The PDK used here is IHP SG13G2 with a modified .lib file: the timing, capacitance and power values were changed, while the .lef, .gds and wire RC files are unchanged. All results below are for the modified .lib, and differ from what the original PDK gives.

==> src/rtl/imm_extend_pipe_if.sv <==
// Stream bundle for the immediate extender: input immediate channel, extended result channel, transfer count.
// Latency: n/a (wiring only).
// Backpressure: in_ready/out_ready carry the valid/ready handshake on each side.
//
// Signals:
//   in_valid/in_ready/in_imm/in_mode  upstream immediate channel
//   out_valid/out_ready/out_data      downstream result channel
//   out_count                         completed output transfers, modulo 2^16
interface imm_extend_pipe_if #(
    parameter int IN_W  = 16,
    parameter int OUT_W = 32
);
    logic             in_valid;
    logic             in_ready;
    logic [IN_W-1:0]  in_imm;
    logic [1:0]       in_mode;
    logic             out_valid;
    logic             out_ready;
    logic [OUT_W-1:0] out_data;
    logic [15:0]      out_count;

    // master: the environment around the extender (drives immediates, sinks results)
    modport master (
        output in_valid, in_imm, in_mode, out_ready,
        input  in_ready, out_valid, out_data, out_count
    );

    // slave: the extender itself
    modport slave (
        input  in_valid, in_imm, in_mode, out_ready,
        output in_ready, out_valid, out_data, out_count
    );
endinterface

==> src/rtl/imm_extend_pipe.sv <==
// Pipelined immediate extender (SEXT/ZEXT/UPPER/BRANCH) with registered output and 2-entry skid buffer.
// Latency: 1 cycle from input transfer to out_data when the pipe is empty or draining.
// Backpressure: full rate under stall; in_ready comes straight from a state flop bit, never from out_ready.
//
// Ports:
//   clk    rising-edge clock
//   rst_n  asynchronous active-low reset
//   bus    imm_extend_pipe_if.slave: in_valid/in_ready/in_imm/in_mode, out_valid/out_ready/out_data, out_count
module imm_extend_pipe #(
    parameter int IN_W  = 16,
    parameter int OUT_W = 32
) (
    input  logic             clk,
    input  logic             rst_n,
    imm_extend_pipe_if.slave bus
);

    // Encoding chosen so the handshake outputs are single flop bits:
    // bit0 = out_valid, bit1 = skid occupied (in_ready is its inverse).
    localparam logic [1:0] S_EMPTY = 2'b00;
    localparam logic [1:0] S_ONE   = 2'b01;
    localparam logic [1:0] S_TWO   = 2'b11;

    localparam logic [1:0] M_SEXT   = 2'b00;
    localparam logic [1:0] M_ZEXT   = 2'b01;
    localparam logic [1:0] M_UPPER  = 2'b10;
    localparam logic [1:0] M_BRANCH = 2'b11;

    logic [1:0]       state;
    logic [OUT_W-1:0] main_q;
    logic [OUT_W-1:0] skid_q;
    logic [15:0]      cnt_q;

    logic             in_xfer;
    logic             out_xfer;
    logic [OUT_W-1:0] sext;
    logic [OUT_W-1:0] ext;

    assign in_xfer  = bus.in_valid && !state[1];
    assign out_xfer = state[0] && bus.out_ready;

    // Extension happens before storage so only results are buffered, never modes.
    assign sext = {{(OUT_W-IN_W){bus.in_imm[IN_W-1]}}, bus.in_imm};

    always_comb begin
        ext = sext;
        case (bus.in_mode)
            M_SEXT:   ext = sext;
            M_ZEXT:   ext = {{(OUT_W-IN_W){1'b0}}, bus.in_imm};
            M_UPPER:  ext = {bus.in_imm, {(OUT_W-IN_W){1'b0}}};
            M_BRANCH: ext = {sext[OUT_W-3:0], 2'b00};
            default:  ext = sext;
        endcase
    end

    always_ff @(posedge clk or negedge rst_n) begin
        if (!rst_n) begin
            state  <= S_EMPTY;
            main_q <= '0;
            skid_q <= '0;
        end else begin
            case (state)
                S_EMPTY: begin
                    if (in_xfer) begin
                        main_q <= ext;
                        state  <= S_ONE;
                    end
                end
                S_ONE: begin
                    if (in_xfer && !out_xfer) begin
                        skid_q <= ext;
                        state  <= S_TWO;
                    end else if (in_xfer && out_xfer) begin
                        main_q <= ext;
                    end else if (out_xfer) begin
                        state  <= S_EMPTY;
                    end
                end
                S_TWO: begin
                    if (out_xfer) begin
                        main_q <= skid_q;
                        state  <= S_ONE;
                    end
                end
                default: state <= S_EMPTY;
            endcase
        end
    end

    always_ff @(posedge clk or negedge rst_n) begin
        if (!rst_n) begin
            cnt_q <= '0;
        end else if (out_xfer) begin
            cnt_q <= cnt_q + 16'd1;
        end
    end

    assign bus.out_valid = state[0];
    assign bus.in_ready  = ~state[1];
    assign bus.out_data  = main_q;
    assign bus.out_count = cnt_q;

endmodule

==> src/flat_wrapper.sv <==
// flat-port wrapper written by rule: the top's interface ports become plain ports
module imm_extend_pipe_flat 
#(
    parameter int IN_W  = 16,
    parameter int OUT_W = 32
)
  (clk, rst_n, bus_in_valid, bus_in_imm, bus_in_mode, bus_out_ready, bus_in_ready, bus_out_valid, bus_out_data, bus_out_count);
  imm_extend_pipe_if #(.IN_W(IN_W), .OUT_W(OUT_W)) bus_i ();
  input  logic clk;
  input  logic rst_n;
  input wire logic [$bits(bus_i.in_valid)-1:0] bus_in_valid;
  input wire logic [$bits(bus_i.in_imm)-1:0] bus_in_imm;
  input wire logic [$bits(bus_i.in_mode)-1:0] bus_in_mode;
  input wire logic [$bits(bus_i.out_ready)-1:0] bus_out_ready;
  output wire logic [$bits(bus_i.in_ready)-1:0] bus_in_ready;
  output wire logic [$bits(bus_i.out_valid)-1:0] bus_out_valid;
  output wire logic [$bits(bus_i.out_data)-1:0] bus_out_data;
  output wire logic [$bits(bus_i.out_count)-1:0] bus_out_count;
  assign bus_i.in_valid = bus_in_valid;
  assign bus_i.in_imm = bus_in_imm;
  assign bus_i.in_mode = bus_in_mode;
  assign bus_i.out_ready = bus_out_ready;
  assign bus_in_ready = bus_i.in_ready;
  assign bus_out_valid = bus_i.out_valid;
  assign bus_out_data = bus_i.out_data;
  assign bus_out_count = bus_i.out_count;
  imm_extend_pipe #(.IN_W(IN_W), .OUT_W(OUT_W)) u_core (.clk(clk), .rst_n(rst_n), .bus(bus_i));
endmodule
==> config.mk <==
export PLATFORM = ihp-sg13g2
export DESIGN_NAME = imm_extend_pipe_flat
export DESIGN_NICKNAME = d
export VERILOG_FILES = /design/src/rtl/imm_extend_pipe_if.sv /design/src/rtl/imm_extend_pipe.sv /design/src/flat_wrapper.sv
export SDC_FILE = /design/constraint.sdc
export NUM_CORES = 1
export LEC_CHECK = 0
export ABC_CLOCK_PERIOD_IN_PS = 1700
export BUFFER_PORTS_ARGS = -buffer_cell sg13g2_buf_2
export CORE_MARGIN = 20
export CORE_UTILIZATION = 26
export DETAILED_ROUTE_END_ITERATION = 12
export LIB_FILES = /design/modified/sg13g2_stdcell_typ_1p20V_25C.lib
export PLACE_DENSITY_LB_ADDON = 0.3
export SKIP_LAST_GASP = 1
export SYNTH_ARGS = -nofsm -noshare
export SYNTH_HDL_FRONTEND = slang
export SYNTH_SLANG_ARGS = --single-unit
==> constraint.sdc <==
create_clock -name clk -period 1.7 [get_ports clk]
set_input_delay 0.085 -clock clk [delete_from_list [all_inputs] [get_ports clk]]
set_output_delay 0.085 -clock clk [all_outputs]
set_load 0.005 [all_outputs]
==> ihp-sg13g2_excerpts/config.mk <==
# From ihp-sg13g2/config.mk (excerpt)
# The design's config.mk overrides what is set with ?=.
export DONT_USE_CELLS += \
sg13g2_lgcp_1 \
sg13g2_sighold \
sg13g2_slgcp_1 \
sg13g2_dfrbp_2
export CORE_MARGIN ?= 17.5
export PLACE_DENSITY ?= 0.65
export MIN_ROUTING_LAYER    ?= Metal2
export MAX_ROUTING_LAYER    ?= Metal5
==> ihp-sg13g2_excerpts/tech.lef <==
# From ihp-sg13g2/lef/sg13g2_tech.lef (excerpt)
LAYER Metal2
  TYPE ROUTING ;
  DIRECTION VERTICAL ;
  PITCH 0.48 ;
  WIDTH 0.20 ;
END Metal2
LAYER Metal3
  TYPE ROUTING ;
  DIRECTION HORIZONTAL ;
  PITCH 0.42 ;
  WIDTH 0.20 ;
END Metal3
LAYER Metal4
  TYPE ROUTING ;
  DIRECTION VERTICAL ;
  PITCH 0.48 ;
  WIDTH 0.20 ;
END Metal4
LAYER Metal5
  TYPE ROUTING ;
  DIRECTION HORIZONTAL ;
  PITCH 0.42 ;
  WIDTH 0.20 ;
END Metal5
# From ihp-sg13g2/lef/sg13g2_stdcell.lef (excerpt)
SITE CoreSite
  CLASS CORE ;
  SIZE 0.48 BY 3.78 ;
END CoreSite
==> ihp-sg13g2_excerpts/setRC.tcl <==
# From ihp-sg13g2/setRC.tcl (excerpt)
# kohm/um and pF/um, for estimates until the routed wires are extracted.
set_layer_rc -layer Metal2 -resistance 2.53519E-03 -capacitance 1.69121E-04
set_layer_rc -layer Metal3 -resistance 1.54329E-03 -capacitance 1.82832E-04
set_layer_rc -layer Metal4 -resistance 6.31424E-04 -capacitance 1.66454E-04
set_layer_rc -layer Metal5 -resistance 6.84051E-04 -capacitance 8.57431E-05
set_wire_rc -signal -resistance 2.07259E-03 -capacitance 1.73072E-04
set_wire_rc -clock -resistance 2.48603E-03 -capacitance 1.44812E-04
==> ihp-sg13g2_excerpts/modified/cells.lib <==
/* Modified .lib (not the original IHP SG13G2 values) */
/* Excerpt of the modified library that the flow read. It holds, for a selection of cell families,
   the type with the most total area after synthesis of the first run. It also covers part of the
   worst setup path after layout of the first run. Delay tables are given for some arcs of that
   path, cut to the rows and columns near its slews and loads. Where several tables fit an arc's
   edges, the slowest sets its delay; tables that set no delay on this path are left out. The other
   tables are samples, cut to their first index points. Everything else is left out. */
/* /design/modified/sg13g2_stdcell_typ_1p20V_25C.lib (modified) */
library (sg13g2_stdcell_typ_1p20V_25C) {
  delay_model : table_lookup;
  capacitive_load_unit (1,pf);
  leakage_power_unit : "1pW";
  time_unit : "1ns";
  voltage_unit : "1V";
  nom_voltage : 1.2;
  power_lut_template (POWER_7x7ds1) {
    variable_1 : input_transition_time;
    variable_2 : total_output_net_capacitance;
  }
  lu_table_template (TIMING_DELAY_7x7ds1) {
    variable_1 : input_net_transition;
    variable_2 : total_output_net_capacitance;
  }
  power_lut_template (passive_POWER_7x1ds1) {
    variable_1 : input_transition_time;
  }
  cell (sg13g2_a21oi_1) {
    area : 9.072;
    cell_leakage_power : 178.584;
    pin (Y) {
      direction : "output";
      function : "!((A1*A2)+B1)";
      max_capacitance : 0.3;
      timing () {
        related_pin : "A1";
        timing_sense : negative_unate;
        timing_type : combinational;
        cell_rise (TIMING_DELAY_7x7ds1) {
          index_1 ("0.0186, 0.0966, 0.174");
          index_2 ("0.001, 0.0234, 0.039");
          values ( \
            "0.059576, 0.226953, 0.341295", \
            "0.0922627, 0.268176, 0.383056", \
            "0.110155, 0.302834, 0.419176" \
          );
        }
      }
    }
    pin (A1) {
      direction : "input";
      capacitance : 0.00268239;
      rise_capacitance : 0.00265747;
      fall_capacitance : 0.00270731;
    }
    pin (A2) {
      direction : "input";
      capacitance : 0.00271405;
      rise_capacitance : 0.00275528;
      fall_capacitance : 0.00267281;
    }
    pin (B1) {
      direction : "input";
      capacitance : 0.00256168;
      rise_capacitance : 0.00262443;
      fall_capacitance : 0.00249893;
    }
  }
  cell (sg13g2_and2_1) {
    area : 9.072;
    cell_leakage_power : 334.392;
    pin (X) {
      direction : "output";
      function : "(A*B)";
      max_capacitance : 0.3;
      timing () {
        related_pin : "A";
        timing_sense : positive_unate;
        timing_type : combinational;
        cell_rise (TIMING_DELAY_7x7ds1) {
          index_1 ("0.0186, 0.0966");
          index_2 ("0.001, 0.0234, 0.039");
          values ( \
            "0.0762421, 0.155344, 0.205603", \
            "0.11326, 0.193482, 0.243653" \
          );
        }
      }
    }
    pin (A) {
      direction : "input";
      capacitance : 0.00241543;
      rise_capacitance : 0.00241715;
      fall_capacitance : 0.0024137;
    }
    pin (B) {
      direction : "input";
      capacitance : 0.00240931;
      rise_capacitance : 0.00246002;
      fall_capacitance : 0.0023586;
    }
  }
  cell (sg13g2_buf_1) {
    area : 7.2576;
    cell_leakage_power : 206.293;
    pin (X) {
      direction : "output";
      function : "A";
      max_capacitance : 0.3;
    }
    pin (A) {
      direction : "input";
      capacitance : 0.00221812;
      rise_capacitance : 0.00224688;
      fall_capacitance : 0.00218937;
    }
  }
  cell (sg13g2_buf_2) {
    area : 9.072;
    pin (X) {
      direction : "output";
      function : "A";
      max_capacitance : 0.6;
      timing () {
        related_pin : "A";
        timing_sense : positive_unate;
        timing_type : combinational;
        cell_rise (TIMING_DELAY_7x7ds1) {
          index_1 ("0.0186, 0.0966");
          index_2 ("0.001, 0.0468");
          values ( \
            "0.0790563, 0.177945", \
            "0.131847, 0.232259" \
          );
        }
      }
    }
    pin (A) {
      direction : "input";
      capacitance : 0.00256687;
      rise_capacitance : 0.00260974;
      fall_capacitance : 0.00252401;
    }
  }
  cell (sg13g2_dfrbpq_1) {
    area : 48.9888;
    cell_leakage_power : 1368.18;
    pin (Q) {
      direction : "output";
      function : "IQ";
      max_capacitance : 0.3;
      timing () {
        related_pin : "CLK";
        timing_sense : non_unate;
        timing_type : rising_edge;
        cell_rise (TIMING_DELAY_7x7ds1) {
          index_1 ("0.0186, 0.0966");
          index_2 ("0.001, 0.0234");
          values ( \
            "0.132865, 0.188323", \
            "0.164801, 0.220747" \
          );
        }
      }
    }
    pin (CLK) {
      direction : "input";
      capacitance : 0.00240962;
      rise_capacitance : 0.00258333;
      fall_capacitance : 0.00220696;
      internal_power () {
        rise_power (passive_POWER_7x1ds1) {
          index_1 ("0.0186, 0.0966, 0.174");
          values ( \
            "0.0102735, 0.00991427, 0.00993882" \
          );
        }
      }
    }
    pin (D) {
      direction : "input";
      capacitance : 0.00123507;
      rise_capacitance : 0.00122629;
      fall_capacitance : 0.00124386;
    }
    pin (RESET_B) {
      direction : "input";
      capacitance : 0.00442539;
      rise_capacitance : 0.00443403;
      fall_capacitance : 0.00441819;
    }
    ff (IQ,IQN) {
      clear : "RESET_B'";
      clocked_on : "CLK";
      next_state : "D";
    }
  }
  cell (sg13g2_dlygate4sd3_1) {
    area : 16.3296;
    pin (X) {
      direction : "output";
      function : "A";
      max_capacitance : 0.3;
      timing () {
        related_pin : "A";
        timing_sense : positive_unate;
        timing_type : combinational;
        cell_rise (TIMING_DELAY_7x7ds1) {
          index_1 ("0.0186, 0.0966");
          index_2 ("0.001, 0.0234");
          values ( \
            "0.486522, 0.596367", \
            "0.543793, 0.653692" \
          );
        }
      }
    }
    pin (A) {
      direction : "input";
      capacitance : 0.00147171;
      rise_capacitance : 0.0014535;
      fall_capacitance : 0.00148994;
    }
  }
  cell (sg13g2_inv_1) {
    area : 5.4432;
    cell_leakage_power : 84.4243;
    pin (Y) {
      direction : "output";
      function : "!(A)";
      max_capacitance : 0.3;
      timing () {
        related_pin : "A";
        timing_sense : negative_unate;
        timing_type : combinational;
        cell_rise (TIMING_DELAY_7x7ds1) {
          index_1 ("0.0186, 0.0966");
          index_2 ("0.001, 0.0234");
          values ( \
            "0.0281736, 0.116309", \
            "0.0545718, 0.174509" \
          );
        }
      }
    }
    pin (A) {
      direction : "input";
      capacitance : 0.00312552;
      rise_capacitance : 0.00318193;
      fall_capacitance : 0.00306912;
    }
  }
  cell (sg13g2_mux2_1) {
    area : 18.144;
    cell_leakage_power : 418.776;
    pin (X) {
      direction : "output";
      function : "(!S*A0)+(S*A1)";
      max_capacitance : 0.3;
      timing () {
        related_pin : "A0";
        timing_sense : positive_unate;
        timing_type : combinational;
        cell_rise (TIMING_DELAY_7x7ds1) {
          index_1 ("0.0186, 0.0966");
          index_2 ("0.001, 0.0234, 0.039");
          values ( \
            "0.118199, 0.223855, 0.290267", \
            "0.171331, 0.277485, 0.344041" \
          );
        }
      }
      internal_power () {
        related_pin : "S";
        rise_power (POWER_7x7ds1) {
          index_1 ("0.0186, 0.0966");
          index_2 ("0.001, 0.0234");
          values ( \
            "0.00907677, 0.00945737", \
            "0.00898543, 0.00934673" \
          );
        }
      }
    }
    pin (A0) {
      direction : "input";
      capacitance : 0.00219663;
      rise_capacitance : 0.00223018;
      fall_capacitance : 0.00216308;
    }
    pin (A1) {
      direction : "input";
      capacitance : 0.00227884;
      rise_capacitance : 0.00231225;
      fall_capacitance : 0.00224543;
    }
    pin (S) {
      direction : "input";
      capacitance : 0.00398974;
      rise_capacitance : 0.00402631;
      fall_capacitance : 0.00395318;
    }
  }
  cell (sg13g2_nand2_1) {
    area : 7.2576;
    cell_leakage_power : 202.302;
    pin (Y) {
      direction : "output";
      function : "!(A*B)";
      max_capacitance : 0.3;
    }
    pin (A) {
      direction : "input";
      capacitance : 0.00294365;
      rise_capacitance : 0.00298619;
      fall_capacitance : 0.0029011;
    }
    pin (B) {
      direction : "input";
      capacitance : 0.00303768;
      rise_capacitance : 0.00315795;
      fall_capacitance : 0.0029174;
    }
  }
  cell (sg13g2_nand4_1) {
    area : 10.8864;
    pin (Y) {
      direction : "output";
      function : "!(A*B*C*D)";
      max_capacitance : 0.3;
      timing () {
        related_pin : "D";
        timing_sense : negative_unate;
        timing_type : combinational;
        cell_fall (TIMING_DELAY_7x7ds1) {
          index_1 ("0.0186, 0.0966, 0.174, 0.3294, 0.6408, 1.263");
          index_2 ("0.001, 0.0234");
          values ( \
            "0.126094, 0.396553", \
            "0.165367, 0.440777", \
            "0.19228, 0.476423", \
            "0.231785, 0.538103", \
            "0.285204, 0.642013", \
            "0.347659, 0.807945" \
          );
        }
      }
    }
    pin (A) {
      direction : "input";
      capacitance : 0.00292845;
      rise_capacitance : 0.00296052;
      fall_capacitance : 0.00289637;
    }
    pin (B) {
      direction : "input";
      capacitance : 0.00307055;
      rise_capacitance : 0.00316912;
      fall_capacitance : 0.00297196;
    }
    pin (C) {
      direction : "input";
      capacitance : 0.00308965;
      rise_capacitance : 0.00320119;
      fall_capacitance : 0.00297811;
    }
    pin (D) {
      direction : "input";
      capacitance : 0.00305933;
      rise_capacitance : 0.0031837;
      fall_capacitance : 0.00293497;
    }
  }
  cell (sg13g2_nor2_1) {
    area : 7.2576;
    cell_leakage_power : 147.604;
    pin (Y) {
      direction : "output";
      function : "!(A+B)";
      max_capacitance : 0.3;
    }
    pin (A) {
      direction : "input";
      capacitance : 0.00231092;
      rise_capacitance : 0.00228926;
      fall_capacitance : 0.00233258;
    }
    pin (B) {
      direction : "input";
      capacitance : 0.00221849;
      rise_capacitance : 0.00227451;
      fall_capacitance : 0.00216246;
    }
  }
  cell (sg13g2_nor4_2) {
    area : 21.7728;
    pin (Y) {
      direction : "output";
      function : "!(A+B+C+D)";
      max_capacitance : 0.6;
      timing () {
        related_pin : "A";
        timing_sense : negative_unate;
        timing_type : combinational;
        cell_rise (TIMING_DELAY_7x7ds1) {
          index_1 ("0.174, 0.3294, 0.6408");
          index_2 ("0.001, 0.0468");
          values ( \
            "0.23457, 0.660431", \
            "0.269184, 0.71294", \
            "0.309421, 0.801186" \
          );
        }
      }
    }
    pin (A) {
      direction : "input";
      capacitance : 0.00437675;
      rise_capacitance : 0.00432619;
      fall_capacitance : 0.0044273;
    }
    pin (B) {
      direction : "input";
      capacitance : 0.00434504;
      rise_capacitance : 0.00433186;
      fall_capacitance : 0.00435822;
    }
    pin (C) {
      direction : "input";
      capacitance : 0.00431077;
      rise_capacitance : 0.00433211;
      fall_capacitance : 0.00428942;
    }
    pin (D) {
      direction : "input";
      capacitance : 0.00420582;
      rise_capacitance : 0.0043462;
      fall_capacitance : 0.00406544;
    }
  }
  cell (sg13g2_o21ai_1) {
    area : 9.072;
    cell_leakage_power : 235.55;
    pin (Y) {
      direction : "output";
      function : "!((A1+A2)*B1)";
      max_capacitance : 0.3;
      timing () {
        related_pin : "A1";
        timing_sense : negative_unate;
        timing_type : combinational;
        cell_rise (TIMING_DELAY_7x7ds1) {
          index_1 ("0.0186, 0.0966");
          index_2 ("0.001, 0.0234");
          values ( \
            "0.0815466, 0.272825", \
            "0.116325, 0.312359" \
          );
        }
      }
      internal_power () {
        related_pin : "B1";
        rise_power (POWER_7x7ds1) {
          index_1 ("0.0186, 0.0966");
          index_2 ("0.001, 0.0234, 0.039");
          values ( \
            "0.00132913, 0.00173218, 0.0017262", \
            "0.00120876, 0.00154695, 0.00157753" \
          );
        }
      }
    }
    pin (A1) {
      direction : "input";
      capacitance : 0.00262981;
      rise_capacitance : 0.00270206;
      fall_capacitance : 0.00255756;
    }
    pin (A2) {
      direction : "input";
      capacitance : 0.00260567;
      rise_capacitance : 0.00275148;
      fall_capacitance : 0.00245985;
    }
    pin (B1) {
      direction : "input";
      capacitance : 0.00250351;
      rise_capacitance : 0.0025737;
      fall_capacitance : 0.00243332;
    }
  }
  cell (sg13g2_or2_2) {
    area : 10.8864;
    cell_leakage_power : 210.149;
    pin (X) {
      direction : "output";
      function : "(A+B)";
      max_capacitance : 0.6;
      timing () {
        related_pin : "A";
        timing_sense : positive_unate;
        timing_type : combinational;
        cell_rise (TIMING_DELAY_7x7ds1) {
          index_1 ("0.0186, 0.0966, 0.174");
          index_2 ("0.001, 0.0468, 0.078");
          values ( \
            "0.055925, 0.116077, 0.152746", \
            "0.0908225, 0.15162, 0.188275", \
            "0.114662, 0.177259, 0.213854" \
          );
        }
      }
    }
    pin (A) {
      direction : "input";
      capacitance : 0.00260346;
      rise_capacitance : 0.00259103;
      fall_capacitance : 0.00261589;
    }
    pin (B) {
      direction : "input";
      capacitance : 0.00242065;
      rise_capacitance : 0.00247619;
      fall_capacitance : 0.00236509;
    }
  }
  cell (sg13g2_xnor2_1) {
    area : 14.5152;
    cell_leakage_power : 352.528;
    pin (Y) {
      direction : "output";
      function : "!(A^B)";
      max_capacitance : 0.3;
      timing () {
        related_pin : "B";
        timing_sense : positive_unate;
        timing_type : combinational;
        when : "A";
        cell_fall (TIMING_DELAY_7x7ds1) {
          index_1 ("0.0966, 0.174, 0.3294, 0.6408");
          index_2 ("0.001, 0.0234, 0.039");
          values ( \
            "0.120591, 0.22924, 0.303297", \
            "0.144708, 0.254699, 0.32873", \
            "0.179284, 0.292336, 0.366178", \
            "0.226107, 0.34381, 0.417946" \
          );
        }
      }
    }
    pin (A) {
      direction : "input";
      capacitance : 0.00556557;
      rise_capacitance : 0.00559843;
      fall_capacitance : 0.00553271;
    }
    pin (B) {
      direction : "input";
      capacitance : 0.00503743;
      rise_capacitance : 0.00505851;
      fall_capacitance : 0.00501634;
    }
  }
}
Results with the modified .lib:
# --- Cells and area after synthesis of the first run, for the excerpt's cell types ---
synth_cell_usage:
  columns: ["cell_type", "n", "total_area_um2"]
  rows:
  - ["dfrbpq_1", 82, 4017.1]
  - ["mux2_1", 37, 671.3]
  - ["o21ai_1", 63, 571.5]
  - ["nand2_1", 53, 384.7]
  - ["a21oi_1", 31, 281.2]
  - ["buf_1", 31, 225.0]
  - ["xnor2_1", 12, 174.2]
  - ["nor2_1", 17, 123.4]
  - ["inv_1", 9, 49.0]
  - ["buf_2", 4, 36.3]
  - ["nand4_1", 3, 32.7]
  - ["and2_1", 3, 27.2]
  - ["nor4_2", 1, 21.8]
  - ["or2_2", 1, 10.9]
  - ["other types (8)", 47, 552.9]
  - ["total", 394, 7179.1]

# --- Cell delays on the worst setup path of the routed design of the first run ---
# Loads are pin plus wire capacitance. Wire resistance can move a delay away from a plain table lookup.
layout_path_start:
  path_kind: "input -> register"
  input_arrival_ns: 0.0850
layout_arcs:
  columns: ["cell_type", "arc", "edges", "input_wire_delay_ns", "input_transition_ns", "load_pF", "arc_delay_ns"]
  rows:
  - ["dlygate4sd3_1", "A->X", "rise->rise", 0.0000, 0.0000, 0.0041, 0.4881]
  - ["buf_2", "A->X", "rise->rise", 0.0000, 0.0541, 0.0211, 0.1466]
  - ["nand4_1", "D->Y", "rise->fall", 0.0002, 0.0754, 0.0172, 0.3534]
  - ["nor4_2", "A->Y", "fall->rise", 0.0003, 0.3335, 0.0186, 0.4404]
  - ["nand4_1", "D->Y", "rise->fall", 0.0002, 0.3409, 0.0058, 0.3005]
  - ["xnor2_1", "B->Y", "fall->fall", 0.0000, 0.1856, 0.0015, 0.1500]
layout_path_end:
  t_arrival_ns: 1.9647
  required_ns: 2.0336
  setup_slack_ns: 0.0690

Results with the modified .lib:
==> impl_metrics.csv, run 1 <==
group,metric,value,unit
status,status,"finished with violations",
status,violations,"max-fanout violations",
critical_path,crit_fanout,5,
detailed_routing,routed_wl,15600,um
floorplanning,tapCellCount,0,
synth,syn_area,7180,um2
critical_path,worst_setup_path_end_kind,"flop",
synth,yosys.cell_types.count,22,
synth,synth.most_common_cell,"dfrbpq_1",
sta,finalSetupTns,0,ns
cells_and_area,syn_to_final_growth,27.45,%
critical_path,ff2ff_setup_slack,0.17,ns
synth,ys_top_cells_by_area,"dfrbpq_1, mux2_1, o21ai_1",
detailed_routing,wl_per_cell,29.05,um
synth,avgSynthCellArea,18.22,um2
global_routing,antenna_found_initial,0,
synth,netlist.area_leader.share,55.96,%
detailed_routing,wl_metal3,7582,um
global_routing,grt_overflow_total,0,
sta,period_needed,1.631,ns
power,power_density,686.5,nW/um2
critical_path,worst_setup_path_start_kind,"input port",
sta,finalCritPeriodShare,95.94,%
worst_hold_path,hp-class,"in2reg",
power,leakagePower,1.903,uW
synth,yosysWarnings,1,
detailed_routing,drc,0,
power,p_total,6281,uW
clock_network,cts.repair_timing.setup_buffer_count,0,
global_routing,track_usage,5.116,%
floorplanning,core_area,26920,um2
detailed_routing,metal2Wirelength,7942,um
critical_path,cp_common_cell,"nand4_1",
critical_path,path_cells,"dlygate4sd3_1 > buf_2 > nand4_1 > nor4_2 > nand4_1 > xnor2_1",
placement,gp_congestion,0.5290,
sta,maxSlewViolCount,0,
detailed_routing,first_pass_iters,4,
floorplanning,pin_count,72,
floorplanning,initial_core_util,26.67,%
synth,synth_nets,416,
detailed_routing,via_count,3292,
clock_network,clock-sinks,82,
flow_run,cap_violations,0,
sta,fmax,613.1,MHz
floorplanning,die_x,206.2,um
global_routing,grt_max_degree,17,
clock_network,cts_inserted_buffers,17,
floorplanning,rows,43,
global_routing,grt_pass1_wl,24100,um
global_routing,grt_pass1_vias,3537,
synth,synthFlopType,"dfrbpq_1",
synth,yosysTopAreaCell,"dfrbpq_1",
sta,tightest_slew,0.4044,ns
clock_network,clockBufferDepth,2,
sta,max_slew_margin,83.87,%
synth,synth-seq-area-share,55.96,%
sta,setup_viol,0,
critical_path,path_delay_family,"simple AND/OR/NAND/NOR gates",
clock_network,htree_levels,4,
sta,drv_fanout,1,
clock_network,cts_root_buf,"buf_8",
cells_and_area,diodes,0,
clock_network,clk_pin_slew,0.04,ns
synth,synth_seq_cells,82,
critical_path,slowest_stage,"dlygate4sd3_1",
critical_path,slowest_delay,0.49,ns
detailed_routing,ant_nets,0,
cells_and_area,layout.nets,547,
placement,portBuffers,71,
sta,skew,0.002213,ns
sta,hold_violations,0,
clock_network,worstSkewPairLatency,0.43,ns
power,ir_worst_vdd,0.01055,V
critical_path,worstPathRequired,2.03,ns
placement,hpwlAfterDp,12290,um
cells_and_area,drive_gt1_share,21.04,%
critical_path,crit_type,"in2reg",
sta,grt_setup_unrepaired,"false",
cells_and_area,fillers,1719,
detailed_routing,drt-initial-drc-count,141,
detailed_routing,vias_per_cell,6.130,
floorplanning,die_h,206.2,um
floorplanning,fp.dieArea,42510,um2
detailed_routing,route.metal4.wl,78,um
critical_path,critPathArrivalTime,1.96,ns
synth,synth_commonest_cells,"dfrbpq_1, o21ai_1, nand2_1",
critical_path,path_buf_inv,2,
synth,netlist_instances,394,
clock_network,cts_tree,"done",
[layout make-up]
cell class | count | area [um2] | area share, %
inverters | 9 | 48.99 | 0.5354
clock buffers | 31 | 876.4 | 9.578
multi-input cells | 268 | 2852 | 31.17
flip-flops and latches | 82 | 4017 | 43.90
repair buffers | 147 | 1355 | 14.81
[metrics by stage]
stage	hold WS (ns)	util, %	area (um2)	cells	setup WS [ns]
CTS	0.0004159	33.99	9148	537	0.08727
global route	0.01604	33.99	9150	537	0.002101
global placement	0.2508	29.98	8069	493	0.1538
detailed placement	0.2506	30.00	8076	494	0.1457
finish	0.02287	33.99	9150	537	0.06896
floorplan	0.1675	-	7180	394	0.3057
[layout by cell type (no fill, tap or decap)]
cell           count
xor2_1             4
o21ai_1           63
xnor2_1           12
buf_1             55
nand2b_1           2
nor3_1             2
nand3_1            7
a221oi_1          15
buf_16            16
and2_1             3
buf_4              1
nor2b_1            3
dfrbpq_1          82
nand4_1            3
dlygate4sd3_1     12
nand2_1           53
mux2_1            37
or2_1              1
buf_2             91
a22oi_1           13
buf_8              3
inv_1              9
a21oi_1           31
nor4_2             1
or2_2              1
nor2_1            17
[kinds of logic after synthesis]
logic type | synth area share [%]
compound gates | 16.88
xor+xnor | 3.235
buf+inv | 4.322
flops | 55.96
mux | 9.351
simple gates | 10.26
[what timing repair did]
item,CTS,global route
hold buffers,12,0
gates resized for setup,0,1
endpoints found under the setup margin,0,1
hold endpoints to repair,14,0
[report_power, final]
part | internal (uW) | total [uW] | switching (uW)
clock | 1740 | 2360 | 612
sequential | 2960 | 3120 | 167
combinational | 423 | 801 | 377
[worst register-to-register path, stage by stage, from the launching register on]
cell and delay, ns:
dfrbpq_1 0.19, nand4_1 0.35, nor4_2 0.44, nand4_1 0.30
xnor2_1 0.15
[worst paths after layout]
| check | from | to | cells after the start |
|---|---|---|---|
| worst min register to register | u_core.bus.out_count[15]$_DFFE_PN0P_ | u_core.bus.out_count[15]$_DFFE_PN0P_ | 1 |
| worst max-delay path | bus_out_ready | u_core.bus.out_count[15]$_DFFE_PN0P_ | 6 |
| min in group asynchronous | rst_n | u_core.bus.out_data[27]$_DFFE_PN0P_ | 2 |
| max in group asynchronous | rst_n | u_core.bus.out_data[12]$_DFFE_PN0P_ | 4 |
| worst min-delay path | bus_in_imm[8] | u_core.skid_q[10]$_DFFE_PN0P_ | 3 |
| worst max register to register | u_core.bus.out_count[1]$_DFFE_PN0P_ | u_core.bus.out_count[15]$_DFFE_PN0P_ | 4 |
[sequential cells by signal, indices dropped and copies added (netlist names)]
register and flops:
u_core.state 2, u_core.skid_q 32, u_core.bus.out_data 32, u_core.bus.out_count 16
[routing by layer]
metal,GRT usage [%],vias to the layer above,share of wire (%)
Metal1,-,1735,-
Metal5,0,-,0
Metal4,0,0,0.50
Metal3,8.862,21,49
Metal2,11.92,1536,51
(Power assumes the default switching activity.)
==> run 2: changes to the inputs <==
--- a/config.mk
+++ b/config.mk
@@ -5,8 +5,8 @@
 export SDC_FILE = /design/constraint.sdc
 export NUM_CORES = 1
 export LEC_CHECK = 0
-export ABC_CLOCK_PERIOD_IN_PS = 1700
-export BUFFER_PORTS_ARGS = -buffer_cell sg13g2_buf_2
+export ABC_CLOCK_PERIOD_IN_PS = 2100
+export BUFFER_PORTS_ARGS = -buffer_cell sg13g2_buf_4
 export CORE_MARGIN = 20
 export CORE_UTILIZATION = 26
 export DETAILED_ROUTE_END_ITERATION = 12
==> constraint.sdc (replaced) <==
create_clock -name clk -period 2.1 [get_ports clk]
set_input_delay 0.105 -clock clk [delete_from_list [all_inputs] [get_ports clk]]
set_output_delay 0.105 -clock clk [all_outputs]
set_load 0.005 [all_outputs]
Results with the modified .lib:
==> impl_metrics.csv, run 2 (same netlist as run 1, synthesis figures left out) <==
group,metric,value,unit
detailed_routing,wl_per_cell,29.37,um
floorplanning,rows,43,
cells_and_area,layout.nets,539,
floorplanning,fp.dieArea,42510,um2
detailed_routing,routed_wl,15540,um
global_routing,grt_max_degree,17,
critical_path,path_cells,"dlygate4sd3_1 > buf_4 > nand4_1 > nor4_2 > nand4_1 > xnor2_1",
critical_path,cp_common_cell,"nand4_1",
sta,period_needed,1.720,ns
critical_path,worstPathRequired,2.44,ns
critical_path,worst_setup_path_end_kind,"flop",
cells_and_area,drive_gt1_share,20.23,%
sta,worst_slack,0.3803,ns
placement,placed_cell_area,8395,um2
critical_path,critPathArrivalTime,2.06,ns
critical_path,slowest_delay,0.49,ns
sta,finalSetupTns,0,ns
power,leakagePower,1.890,uW
cells_and_area,final_common_cell,"dfrbpq_1",
sta,fmax,581.5,MHz
clock_network,cts_root_buf,"buf_8",
detailed_routing,via_count,3245,
detailed_routing,ant_nets,0,
clock_network,cts_resized,0,
clock_network,htree_levels,4,
critical_path,slowest_stage,"dlygate4sd3_1",
clock_network,cts_inserted_buffers,17,
global_routing,antenna_found_initial,0,
floorplanning,core_area,26920,um2
sta,finalCritPeriodShare,81.89,%
clock_network,worstSkewPairLatency,0.44,ns
sta,skew,0.01039,ns
cells_and_area,syn_to_final_growth,31.41,%
clock_network,clockBufferDepth,2,
flow_run,cap_violations,0,
global_routing,grt_pass1_vias,3472,
sta,hold_violations,0,
power,p_clk_share,36.8,%
placement,pre_cts_ws,0.4397,ns
detailed_routing,first_pass_iters,4,
floorplanning,tapCellCount,0,
sta,grt_setup_unrepaired,"false",
status,status,"finished with violations",
detailed_routing,drt-initial-drc-count,142,
global_routing,grt_pass1_wl,24110,um
power,power_density,550.9,nW/um2
global_routing,grt_overflow_total,0,
critical_path,worst_setup_path_start_kind,"input port",
power,p_comb_share,14.4,%
global_routing,track_usage,5.079,%
floorplanning,die_h,206.2,um
clock_network,clock-sinks,82,
power,intPower,4246,uW
placement,gp_congestion,0.5267,
sta,setup_viol,0,
cells_and_area,final_cell_area,9435,um2
sta,tightest_slew,0.4110,ns
power,seqPwrFrac,48.8,%
detailed_routing,drc,0,
sta,drv_fanout,1,
detailed_routing,vias_per_cell,6.134,
floorplanning,die_x,206.2,um
status,violations,"max-fanout violations",
placement,hpwlAfterDp,12300,um
cells_and_area,diodes,0,
cells_and_area,final_cell_mix,"dfrbpq_1, buf_4, o21ai_1, buf_1, nand2_1",
clock_network,clk_pin_slew,0.04,ns
floorplanning,pin_count,72,
critical_path,crit_type,"in2reg",
power,ir_worst_vdd,0.006035,V
floorplanning,initial_core_util,26.67,%
placement,portBuffers,71,
sta,maxSlewViolCount,0,
clock_network,cts_tree,"done",
power,switching_share,18.26,%
sta,max_slew_margin,83.61,%
worst_hold_path,hp-class,"in2reg",
critical_path,crit_fanout,5,
power,netSwitchingPower,949.1,uW
==> run 2: changes by cell type in the layout (fill, tap and decap cells not counted), sizes merged <==
cell         before  now
dlygate4sd3      12   10
buf             166  160
==> run 2: power by group through the flow <==
stage	Clock, uW	Sequential, uW	Combinational, uW
6_report	1910	2540	748
5_1_grt	2010	2570	838
4_1_cts	1940	2540	770
3_5_place_dp	0	2560	751
3_3_place_gp	0	2550	744
2_1_floorplan	0	2530	299
==> run 2: timing repair <==
| action | 4_1_cts | 5_1_grt |
|---|---|---|
| setup buffers | 0 | 0 |
| hold buffers | 10 | 0 |
| endpoints found under the hold margin | 11 | 0 |
==> run 2: critical path, delay by kind of cell <==
kind / cells / cell delay [ns]
AND/OR/NAND/NOR: 3 / 1.15
buffers and inverters: 2 / 0.64
XOR/XNOR: 1 / 0.15
==> run 2: final cells by class <==
type | count | area (um2)
Multi-Input combinational cell | 268 | 2852
Inverter | 9 | 48.99
Clock buffer | 31 | 876.4
Fill cell | 1700 | 17480
Timing Repair Buffer | 139 | 1640
Sequential cell | 82 | 4017
==> run 2: stage by stage <==
step           utilization (%)  cells  power (uW)  hold WS [ns]
6_report                 35.05    529        5197       0.02108
5_1_grt                  35.05    529        5412       0.02011
4_1_cts                  35.05    529        5250     0.0007527
3_5_place_dp             31.19    488        3314        0.2574
3_3_place_gp             31.19    488        3296        0.2535
2_1_floorplan                -    394        2828        0.1875
==> run 2: path summary, 6_finish.rpt <==
path                                                            from                                   end  slack [ns]  cells past startpoint
worst max register to register   u_core.bus.out_count[1]$_DFFE_PN0P_  u_core.bus.out_count[15]$_DFFE_PN0P_        0.50                      4
worst min-delay path                                   bus_in_imm[2]          u_core.skid_q[4]$_DFFE_PN0P_        0.02                      3
max in group asynchronous                                      rst_n    u_core.bus.out_data[9]$_DFFE_PN0P_        0.88                      4
worst min register to register  u_core.bus.out_count[15]$_DFFE_PN0P_  u_core.bus.out_count[15]$_DFFE_PN0P_        0.27                      1
worst max-delay path                                   bus_out_ready  u_core.bus.out_count[15]$_DFFE_PN0P_        0.38                      6
min in group asynchronous                                      rst_n   u_core.bus.out_data[31]$_DFFE_PN0P_        0.43                      2
==> run 2: metal layers <==
layer	up-vias	routed length, um	global-route usage [%]
Metal5	-	0	0
Metal1	1713	-	-
Metal3	40	7650	8.895
Metal2	1492	7705	11.66
Metal4	0	179	0.04229
==> run 3: changes to the inputs <==
--- a/config.mk
+++ b/config.mk
@@ -5,7 +5,7 @@
 export SDC_FILE = /design/constraint.sdc
 export NUM_CORES = 1
 export LEC_CHECK = 0
-export ABC_CLOCK_PERIOD_IN_PS = 2100
+export ABC_CLOCK_PERIOD_IN_PS = 1750
 export BUFFER_PORTS_ARGS = -buffer_cell sg13g2_buf_4
 export CORE_MARGIN = 20
 export CORE_UTILIZATION = 26
==> constraint.sdc (replaced) <==
create_clock -name clk -period 1.75 [get_ports clk]
set_input_delay 0.0875 -clock clk [delete_from_list [all_inputs] [get_ports clk]]
set_output_delay 0.0875 -clock clk [all_outputs]
set_load 0.005 [all_outputs]
Results with the modified .lib:
==> impl_metrics.csv, run 3 (same netlist as run 1, synthesis figures left out) <==
group,metric,value,unit
detailed_routing,drt-initial-drc-count,169,
worst_hold_path,hp-class,"in2reg",
placement,portBuffers,71,
worst_hold_path,hold_depth,3,
global_routing,track_usage,5.287,%
cells_and_area,syn_to_final_growth,34.07,%
clock_network,cts_inserted_buffers,17,
critical_path,slowest_stage,"dlygate4sd3_1",
clock_network,cts_tree,"done",
clock_network,hold_buffers,20,
cells_and_area,final_core_utilization,35.76,%
placement,gp_congestion,0.5211,
critical_path,crit_fanout,5,
critical_path,slowest_delay,0.49,ns
critical_path,r2r_cells,5,
cells_and_area,final_cell_mix,"dfrbpq_1, buf_4, o21ai_1, buf_1, nand2_1",
status,status,"finished with violations",
floorplanning,pin_count,72,
clock_network,clk_pin_slew,0.04,ns
critical_path,rr_startpoint,"u_core.bus.out_count[1]$_DFFE_PN0P_",
global_routing,grt_overflow_total,0,
clock_network,clockBufferDepth,2,
worst_hold_path,hold_start,"bus_in_imm[9]",
detailed_routing,first_pass_iters,4,
clock_network,htree_levels,4,
sta,max_slew_margin,85.01,%
critical_path,crit_type,"in2reg",
sta,period_needed,1.637,ns
global_routing,antenna_found_initial,0,
floorplanning,fp.dieArea,42510,um2
cells_and_area,drive_gt1_share,20.22,%
floorplanning,die_h,206.2,um
detailed_routing,via_count,3364,
critical_path,critPathArrivalTime,1.97,ns
sta,maxSlewViolCount,0,
detailed_routing,vias_per_cell,6.184,
clock_network,cts_resized,0,
sta,tightest_slew,0.3760,ns
cells_and_area,diodes,0,
global_routing,grt_pass1_wl,24750,um
critical_path,ff2ff_setup_slack,0.20,ns
critical_path,path_delay_family,"simple AND/OR/NAND/NOR gates",
placement,hpwlAfterDp,12590,um
worst_hold_path,hold-path-endpoint,"u_core.skid_q[11]$_DFFE_PN0P_",
detailed_routing,drc,0,
clock_network,cts_root_buf,"buf_8",
clock_network,clock-sinks,82,
critical_path,cp.depth,7,
critical_path,rr_endpoint,"u_core.bus.out_count[15]$_DFFE_PN0P_",
detailed_routing,wl_per_cell,29.61,um
power,power_density,650.0,nW/um2
sta,finalSetupTns,0,ns
critical_path,worst_setup_path_start_kind,"input port",
power,ir_worst_vdd,0.008370,V
floorplanning,die_x,206.2,um
critical_path,path_buf_inv,3,
power,leakagePower,1.871,uW
sta,finalCritPeriodShare,93.52,%
critical_path,worst_setup_path_end_kind,"flop",
detailed_routing,ant_nets,0,
sta,fmax,611.0,MHz
global_routing,grt_max_degree,17,
clock_network,cts.repair_timing.setup_buffer_count,0,
critical_path,cp_common_cell,"nand4_1",
clock_network,worstSkewPairLatency,0.45,ns
sta,grt_setup_unrepaired,"false",
sta,drv_fanout,1,
floorplanning,core_area,26920,um2
global_routing,grt_pass1_vias,3542,
cells_and_area,layout.nets,554,
cells_and_area,fillers,1716,
critical_path,worstPathRequired,2.08,ns
floorplanning,initial_core_util,26.67,%
flow_run,cap_violations,0,
floorplanning,tapCellCount,0,
critical_path,path_cells,"dlygate4sd3_1 > buf_4 > nand4_1 > buf_1 > nor4_2 > nand4_1 > xnor2_1",
detailed_routing,routed_wl,16110,um
sta,skew,0.01212,ns
sta,hold_violations,0,
sta,setup_viol,0,
cells_and_area,final_common_cell,"dfrbpq_1",
status,violations,"max-fanout violations",
floorplanning,rows,43,
[run 3: changes by cell type in the layout (fill, tap and decap cells not counted)]
cell           change
buf_2              +4
buf_8              -1
dlygate4sd3_1     +10
buf_1              +2
[run 3: final cells by class]
cell class	instances	area [um2]	share of cell area, %
sequential	82	4017	41.73
inverter	9	48.99	0.5090
multi-input combinational	268	2852	29.63
clock buffer	31	876.4	9.105
timing repair buffer	154	1831	19.02
[run 3: worst max path at each step]
stage | startpoint | to | slack, ns
global placement | bus_out_ready | u_core.bus.out_count[15]$_DFFE_PN0P_ | 0.22
floorplan | u_core.bus.out_count[1]$_DFFE_PN0P_ | u_core.bus.out_count[15]$_DFFE_PN0P_ | 0.36
detailed placement | bus_out_ready | u_core.bus.out_count[15]$_DFFE_PN0P_ | 0.20
CTS | bus_out_ready | u_core.bus.out_count[15]$_DFFE_PN0P_ | 0.13
global route | bus_out_ready | u_core.bus.out_count[15]$_DFFE_PN0P_ | 0.005
finish | bus_out_ready | u_core.bus.out_count[15]$_DFFE_PN0P_ | 0.11
[run 3: worst min-delay path, cell delays in order]
cell     delay, ns
buf_4         0.09
a22oi_1       0.15
o21ai_1       0.11
[run 3: per-stage QoR]
step	hold WS (ns)	worst slack [ns]	cell area [um2]	power [uW]	instances
floorplan	0.1700	0.3557	7180	3393	394
CTS	0.01403	0.1308	9625	6329	544
finish	0.03262	0.1134	9625	6256	544
global route	0.02027	0.005040	9625	6520	544
detailed placement	0.2660	0.1992	8422	3984	493
global placement	0.2507	0.2200	8422	3959	493
[run 3: routing by layer]
layer	wire, um	GRT usage [%]
Metal2	8328	12.67
Metal3	7646	8.886
Metal4	131	0
Metal5	2	0
[run 3: power by group]
| group | switching, uW | internal, uW |
|---|---|---|
| logic | 376 | 545 |
| clock network | 594 | 1700 |
| registers | 170 | 2870 |
| total | 1140 | 5110 |
